--- config.mk ---
export PLATFORM = asap7
export DESIGN_NAME = reg_array_bank
export DESIGN_NICKNAME = d
export VERILOG_FILES = /design/src/rtl/reg_array_bank.sv
export SDC_FILE = /design/constraint.sdc
export NUM_CORES = 2
export LEC_CHECK = 0
export BUFFER_PORTS_ARGS = -buffer_cell BUFx3_ASAP7_75t_R
export CORE_MARGIN = 1.2
export CORE_UTILIZATION = 40
export CORNER = WC
export CTS_CLUSTER_DIAMETER = 8
export CTS_CLUSTER_SIZE = 10
export DETAILED_ROUTE_END_ITERATION = 8
export PLACE_DENSITY = 0.61
export SYNTH_ARGS = -nofsm -noshare
export SYNTH_HDL_FRONTEND = slang
export SYNTH_SLANG_ARGS = --single-unit
--- constraint.sdc ---
# times in ps, capacitances in fF
create_clock -name clk -period 3990 [get_ports clk]
set_input_delay 399 -clock clk [delete_from_list [all_inputs] [get_ports clk]]
set_output_delay 399 -clock clk [all_outputs]
set_load 10 [all_outputs]
--- src/rtl/reg_array_bank.sv ---
// DEPTH x WIDTH register bank with parallel load, addressed write, shift-in, registered read and clear sweep.
// Optional per-entry even parity when REG_ARRAY_PARITY_EN is defined.
module reg_array_bank #(
  parameter int unsigned WIDTH = 32,
  parameter int unsigned DEPTH = 16,
  localparam int unsigned AW   = $clog2(DEPTH)
) (
  input  logic             clk,
  input  logic             rst,
  input  logic [1:0]       mode,
  input  logic             load_valid,
  output logic             load_ready,
  input  logic [WIDTH-1:0] data_in [0:DEPTH-1],
  input  logic [AW-1:0]    wr_addr,
  input  logic [WIDTH-1:0] wr_data,
  output logic             wr_err,
  input  logic             clear,
  input  logic [AW-1:0]    rd_addr,
  output logic [WIDTH-1:0] rd_data,
  output logic [WIDTH-1:0] data_out [0:DEPTH-1],
  output logic [WIDTH-1:0] shift_out,
  output logic [AW:0]      fill_count,
  output logic             full,
`ifdef REG_ARRAY_PARITY_EN
  input  logic             par_inject,
  output logic             rd_perr,
`endif
  output logic             busy
);

  localparam logic [AW:0]   DEPTH_C = (AW+1)'(DEPTH);
  localparam logic [AW-1:0] LAST    = AW'(DEPTH - 1);

  typedef enum logic {IDLE, CLR} state_t;

  state_t            state, state_next;
  logic [WIDTH-1:0]  mem [0:DEPTH-1];
  logic [AW-1:0]     idx;
  logic              start_clr;
  logic              accept;
  logic              wr_ok;
  logic              rd_ok;
`ifdef REG_ARRAY_PARITY_EN
  logic              par [0:DEPTH-1];
`endif

  assign start_clr  = (state == IDLE) && clear;
  assign load_ready = (state == IDLE) && !clear;
  assign accept     = load_valid && load_ready;
  assign busy       = (state == CLR);
  assign full       = (fill_count == DEPTH_C);
  assign wr_ok      = ({1'b0, wr_addr} < DEPTH_C);
  assign rd_ok      = ({1'b0, rd_addr} < DEPTH_C);
  assign data_out   = mem;

  always_ff @(posedge clk or posedge rst) begin
    if (rst) state <= IDLE;
    else     state <= state_next;
  end

  always_comb begin
    state_next = state;
    case (state)
      IDLE:    if (clear) state_next = CLR;
      CLR:     if (idx == LAST) state_next = IDLE;
      default: state_next = IDLE;
    endcase
  end

  always_ff @(posedge clk or posedge rst) begin
    if (rst) begin
      for (int unsigned i = 0; i < DEPTH; i++) mem[i] <= '0;
      rd_data    <= '0;
      shift_out  <= '0;
      fill_count <= '0;
      wr_err     <= 1'b0;
      idx        <= '0;
    end else begin
      wr_err  <= 1'b0;
      // Read samples pre-edge contents, so a same-cycle write is not visible.
      rd_data <= rd_ok ? mem[rd_addr] : '0;
      if (start_clr) begin
        idx        <= '0;
        fill_count <= '0;
      end else if (state == CLR) begin
        mem[idx] <= '0;
        idx      <= idx + 1'b1;
      end else if (accept) begin
        case (mode)
          2'b01: begin
            for (int unsigned i = 0; i < DEPTH; i++) mem[i] <= data_in[i];
            fill_count <= DEPTH_C;
          end
          2'b10: begin
            if (wr_ok) mem[wr_addr] <= wr_data;
            else       wr_err <= 1'b1;
          end
          2'b11: begin
            mem[0] <= wr_data;
            for (int unsigned i = 1; i < DEPTH; i++) mem[i] <= mem[i-1];
            shift_out <= mem[DEPTH-1];
            if (fill_count != DEPTH_C) fill_count <= fill_count + 1'b1;
          end
          default: ;
        endcase
      end
    end
  end

`ifdef REG_ARRAY_PARITY_EN
  always_ff @(posedge clk or posedge rst) begin
    if (rst) begin
      for (int unsigned i = 0; i < DEPTH; i++) par[i] <= 1'b0;
      rd_perr <= 1'b0;
    end else begin
      rd_perr <= rd_ok ? ((^mem[rd_addr]) != par[rd_addr]) : 1'b0;
      if (state == CLR) begin
        par[idx] <= 1'b0;
      end else if (accept) begin
        case (mode)
          2'b01: for (int unsigned i = 0; i < DEPTH; i++) par[i] <= (^data_in[i]) ^ par_inject;
          2'b10: if (wr_ok) par[wr_addr] <= (^wr_data) ^ par_inject;
          2'b11: begin
            par[0] <= (^wr_data) ^ par_inject;
            for (int unsigned i = 1; i < DEPTH; i++) par[i] <= par[i-1] ^ par_inject;
          end
          default: ;
        endcase
      end
    end
  end
`endif

endmodule

* Yosys cells after proc, flatten, opt, wreduce, memory -nomap -nowiden *
Cells that the tools add are included.

word-level totals
  memories = 0
  logic and storage cells = 78
  latch bits = 0
  bits in read-only memories = 0
  register bits after elaboration = 586
  RAM bits = 0

operators by class
  bitwise logic cells = 7
  order comparisons = 5
  add/subtract/negate cells = 2
  shift operators = 0
  mux-type cells = 21
  eq/ne operators = 8
  multipliers = 0
  reduce and logical (&&, ||, !) cells = 14
  divide/modulo/power cells = 0

operators with widths
  kind                                                                          count
  512-bit case mux with 3 select lines                                          1
  512-bit two-way mux                                                           2
  512-bit bitwise AND                                                           1
  512-bit bitwise mux                                                           1
  512-bit NOT                                                                   1
  32-bit demux with 4-bit select                                                2
  32-bit binary-select mux with 4-bit select                                    1
  32-bit two-way mux                                                            4
  5-bit two-way mux                                                             4
  5-bit greater-or-equal comparator, second input constant                      3
  4-bit NOT with 5-bit output                                                   3
  5-bit by 1-bit less-than comparator with 1-bit output, second input constant  2
  5-bit case mux with 2 select lines                                            1
  4-bit two-way mux                                                             2
  4-bit AND reduction                                                           2
  2-bit nonzero test                                                            3
  5-bit by 1-bit adder with 5-bit output, second input constant                 1
  5-bit == test, second input constant                                          1
  1-bit logical AND                                                             5
  5-bit != test, second input constant                                          1
  4-bit by 1-bit adder with 4-bit output, second input constant                 1
  2-bit == test, second input constant                                          2
  4-bit == test, second input constant                                          1
  4-bit nonzero test                                                            1
  other kinds (9)                                                               11

* Longest topological paths before layout *
  depth in word-level cells = 9
  mapped depth = 9
  mapped depth without buffers = 5

* Worst setup path after synthesis *
No wires, ideal clock.

  path type = input to output
  from = input port clear
  to = output port load_ready
  data required time = 3,591.0 ps
  stages on the path = 2
  setup slack = 3,107.5 ps
  path buffers = 0
  arrival = 483.5 ps
  path through = INVx1 AND2x2

between the ends
  longest elaborated chain between the ends = 2

RTL lines
  what               RTL line  source
  from (decl)        17        input logic clear,
  1-bit logical NOT  48        assign load_ready = (state == IDLE) && !clear;
  1-bit logical AND  48
  to (decl)          12        output logic load_ready,

Every way passes these cells.

* Worst setup path in the final report *
  from = input port mode[0]
  to = register mem (netlist bit data_out[156])

between the ends
  longest elaborated chain between the ends = 4
  elaborated cells on any way between the ends = 8
  those cells by class = eq/ne (3); mux (3); reduce/logical (2)

RTL lines
  what                                                                       RTL line  source
  from (decl)                                                                10        input logic [1:0] mode,
  2-bit == test or 2-bit by 1-bit == test with 1-bit output (tied branches)  89        case (mode)
  512-bit case mux with 3 select lines                                       89
  512-bit two-way mux                                                        88        end else if (accept) begin
  512-bit two-way mux                                                        85        end else if (state == CLR) begin
  to (signal, indexed assignment)                                            95        if (wr_ok) mem[wr_addr] <= wr_data;
  to (decl)                                                                  37        logic [WIDTH-1:0] mem [0:DEPTH-1];

Parallel ways exist; a longest one is shown, timed or not. The select of a mux whose other input is x is not followed.
A chain may end at the register's enable or synchronous reset.

==> tab_implementation.tex <==
\begin{tabular}{lr}
\hline
Metric & Value \\
\hline
\multicolumn{2}{l}{\textbf{Floorplanning}} \\
\quad Effective utilization at floorplan & 0.4040 \\
\quad Area of the die & 0.001989 mm2 \\
\quad Height of the chip & 44.60 um \\
\quad Die extent in x & 44.60 um \\
\quad Core region area & 0.001763 mm2 \\
\quad Number of top-level pins & 1,143 \\
\quad Standard-cell row count & 155 \\
\multicolumn{2}{l}{\textbf{Finish}} \\
\quad Final cell count without fillers & 7,222 \\
\quad Nets@finish & 7,361 \\
\quad Fraction of layout cells with a size suffix above 1 & 0.3847 \\
\quad Number of antenna repair diodes & 0 \\
\quad Layout overhead on the synthesized area & 12.39\% \\
\multicolumn{2}{l}{\textbf{Drt}} \\
\quad Routed length on M2 & 10.47 mm \\
\quad M4 wire length & 7.081 mm \\
\quad Routed Antenna Nets & 0 \\
\quad Post-DR wirelength/cell & 5.027 um \\
\quad DRC & 0 \\
\quad Via/cell ratio & 10.31 \\
\quad Detailed-routing iteration count for the pre-antenna-repair pass & 5 \\
\quad Highest metal layer with signal wires & M7 \\
\quad Via total after detailed routing & 74,480 \\
\quad Drt initial violations & 2,614 \\
\quad Routed Wire Length & 36.31 mm \\
\quad M3 layer wire length in the routed design & 15.98 mm \\
\multicolumn{2}{l}{\textbf{Run status}} \\
\quad Violated checks & max-slew violations \\
\quad Status & finished, violations left \\
\multicolumn{2}{l}{\textbf{GRT}} \\
\quad Wire length of the first global-routing pass & 47.05 mm \\
\quad Residual overflow from global routing & 0 \\
\quad Overall Global Routing Usage & 0.2048 \\
\quad Largest net degree at the start of global routing & 98 \\
\quad Vias in the first global route & 58,690 \\
\multicolumn{2}{l}{\textbf{Timing}} \\
\quad Max Clock Freq & 812.9 MHz \\
\quad Worst-case clock skew & 16.24 ps \\
\quad Final critical-path share of the clock period & 0.3083 \\
\quad Total negative setup slack & 0 ps \\
\quad Minimum clock period & 1230 ps \\
\quad Final Setup Violations & 0 \\
\quad Number of max-slew violations in the final report & 31 \\
\quad Worst setup slack after layout & 2760 ps \\
\quad Slew Limit Headroom & -0.04797 \\
\quad Unrepaired setup endpoints after global routing & false \\
\quad Final Hold Viols & 0 \\
\quad Worst hold margin & 82.64 ps \\
\quad Actual transition at the worst max-transition pin & 335.4 ps \\
\multicolumn{2}{l}{\textbf{Placed design}} \\
\quad Placed Instances & 7,113 \\
\quad Routability Congestion & 0.6576 \\
\quad I/O Buffers & 1,141 \\
\quad Setup slack at placement & 2680 ps \\
\quad Post-detail-place hpwl & 25.34 mm \\
\multicolumn{2}{l}{\textbf{Power}} \\
\quad Worst ir drop on vdd & 0.0006285 V \\
\quad Internal power & 565.8 uW \\
\quad Share of total power in the clock network & 0.148 \\
\quad Cell leakage power & 8901 nW \\
\quad Net Sw Frac & 0.5111 \\
\quad Sequential cell fraction of total power & 0.224 \\
\quad Power density relative to cell area & 1469 mW/mm2 \\
\quad Power dissipated by switching net loads & 600.8 uW \\
\quad Combinational fraction of design power & 0.628 \\
\multicolumn{2}{l}{\textbf{Logic synthesis}} \\
\quad Most instantiated cells after synthesis & 1,153 x OA211x2\_ASAP7\_75t\_R, 1,006 x BUFx2\_ASAP7\_75t\_R, 594 x INVx1\_ASAP7\_75t\_R, 586 x DFFASRHQNx1\_ASAP7\_75t\_R, 556 x OR3x1\_ASAP7\_75t\_R \\
\quad Most used standard cell by instance count after synthesis & OA211x2\_ASAP7\_75t\_R \\
\quad Mapped Avg Cell Area & 0.1176 um2 \\
\quad Area share of the largest cell type after synthesis & 0.3119 \\
\quad Ys async rst share & 1.000 \\
\quad Primary flip-flop cell chosen by synthesis mapping & DFFASRHQNx1\_ASAP7\_75t\_R \\
\quad Gate count of the mapped netlist & 6,056 \\
\quad Fraction of the yosys area taken by sequential cells & 0.3119 \\
\quad Top post-synthesis cells by area & DFFASRHQNx1\_ASAP7\_75t\_R 31\%, OA211x2\_ASAP7\_75t\_R 19\%, BUFx2\_ASAP7\_75t\_R 10\%, OR3x1\_ASAP7\_75t\_R 6.8\%, AND3x1\_ASAP7\_75t\_R 6.4\% \\
\quad Netlist area before placement & 712.2 um2 \\
\quad Cell accounting for the most synthesized area & DFFASRHQNx1\_ASAP7\_75t\_R \\
\quad Unique masters post-synth & 33 \\
\quad Number of warnings issued by yosys & 1 \\
\quad Number of synthesized register bits & 586 \\
\multicolumn{2}{l}{\textbf{Clock tree}} \\
\quad Number of setup buffers added after CTS & 0 \\
\quad Cts bufs inserted & 75 \\
\quad Clk buf depth & 3 \\
\quad Clock Tree Root & BUFx8\_ASAP7\_75t\_R \\
\quad TritonCTS clock tree & done \\
\quad Clock-pin transition on the worst setup and hold timing paths & 17 ps \\
\quad Source-to-sink clock delay at the later pin of the worst-skew pair & 156 ps \\
\quad Hold buffer count at cts & 0 \\
\quad Post-cts sizing count & 0 \\
\quad Count of clock tree sinks & 586 \\
\quad Depth of the CTS H-tree & 3 \\
\multicolumn{2}{l}{\textbf{Worst setup path}} \\
\quad Ordered cell list for the critical path & BUFx12, NOR2x1, OR4x2, BUFx2, BUFx5, BUFx5, BUFx3, OR3x1, OA211x2 \\
\quad Worst path arrival time & 1339 ps \\
\quad Critical path launch point type & primary input \\
\quad Required time of the critical path & 4099 ps \\
\quad Highest-delay cell along the critical path & BUFx3\_ASAP7\_75t\_R \\
\quad Cell repeated most along the worst path & BUFx5\_ASAP7\_75t\_R \\
\quad Worst setup path category & primary input to flip-flop \\
\quad Delay of the slowest critical-path stage & 150 ps \\
\quad Kind of capture point of the worst setup path & flip-flop \\
\quad Max FO, Critical Path & 68 \\
\multicolumn{2}{l}{\textbf{Worst hold path}} \\
\quad Hold Crit Class & flip-flop to flip-flop \\
\multicolumn{2}{l}{\textbf{Job}} \\
\quad Number of maximum-capacitance constraint violations & 0 \\
\hline
\end{tabular}
==> per-layer routing <==
metal	vias up	GRT usage
M7	-	0.004393
M1	22690	-
M6	24	0.001474
M2	40180	0.4269
M3	9885	0.3795
M4	1632	0.1163
M5	73	0.08845
==> sequential cells by signal, summed over array words and instances (netlist names) <==
name / count
shift_out: 32
busy: 1
fill_count: 5
rd_data: 32
data_out: 512
idx: 4
==> critical path, delay by kind of cell <==
kind                   cells  cell delay, ps
buffers and inverters      5             577
AOI/OAI and AO/OA          1              39
and+or+nand+nor            3             163
==> layout by cell type, fill, tap and decap left out, types with 16 or more instances in the layout <==
master,netlist,routed
AND3x1_ASAP7_75t_R,517,517
BUFx5_ASAP7_75t_R,1,45
BUFx3_ASAP7_75t_R,155,1148
TIEHIx1_ASAP7_75t_R,1,586
AO21x1_ASAP7_75t_R,515,515
BUFx2_ASAP7_75t_R,1006,61
OR4x1_ASAP7_75t_R,294,293
OA21x2_ASAP7_75t_R,38,38
OR3x1_ASAP7_75t_R,556,556
NAND2x1_ASAP7_75t_R,267,267
BUFx16f_ASAP7_75t_R,0,68
NOR2x1_ASAP7_75t_R,32,32
AOI22x1_ASAP7_75t_R,32,32
INVx1_ASAP7_75t_R,594,590
BUFx8_ASAP7_75t_R,0,16
OA33x2_ASAP7_75t_R,32,32
AO221x1_ASAP7_75t_R,23,23
OR5x1_ASAP7_75t_R,129,129
OAI22x1_ASAP7_75t_R,32,32
DFFASRHQNx1_ASAP7_75t_R,586,586
OA211x2_ASAP7_75t_R,1153,1153
AO22x1_ASAP7_75t_R,32,32
==> path summary, 6_finish.rpt <==
check,startpoint,endpoint,slack (ps),depth (start not counted)
max,mode[0],data_out[156]$_DFFE_PP0P_,2760,9
min,data_out[510]$_DFFE_PP0P_,data_out[510]$_DFFE_PP0P_,83,1
max reg2reg,busy$_DFF_PP0_,data_out[156]$_DFFE_PP0P_,2829,8
min reg2reg,data_out[510]$_DFFE_PP0P_,data_out[510]$_DFFE_PP0P_,83,1
max in group asynchronous,rst,data_out[370]$_DFFE_PP0P_,2905,6
min in group asynchronous,rst,data_out[182]$_DFFE_PP0P_,279,2
==> power by group through the flow <==
stage / clock (mW) / combinational, mW / sequential, mW
3_5_place_dp: 0 / 0.726 / 0.264
2_1_floorplan: 0 / 0.593 / 0.262
5_1_grt: 0.177 / 0.747 / 0.266
3_3_place_gp: 0 / 0.724 / 0.263
6_report: 0.174 / 0.739 / 0.263
4_1_cts: 0.172 / 0.728 / 0.262
==> stage by stage <==
stage | area [um2] | util | power [mW]
global route | 800.4 | 0.4541 | 1.190
floorplan | 737.8 | - | 0.8548
finish | 800.4 | 0.4541 | 1.176
global placement | 772.6 | 0.4383 | 0.9874
CTS | 800.1 | 0.4539 | 1.161
detailed placement | 772.6 | 0.4383 | 0.9899
==> cell type report <==
type,instances,area (um2)
flip-flops and latches,586,222.1
clock inverters,14,2.041
tie cells,587,25.68
inverters,600,26.67
fillers,9525,962.3
repair buffers,1260,112.2
clock buffers,94,25.49
well taps,388,11.31
multi-input cells,3693,374.9
==> cell families after synthesis <==
group / share of synthesized area
buffers and inverters: 0.1616
AND/OR/NAND/NOR: 0.2354
flip-flops: 0.3119
XOR/XNOR: 0.0004504
AO/OA/AOI/OAI: 0.2905
other: 0.0001228
(Power assumes the default switching activity.)
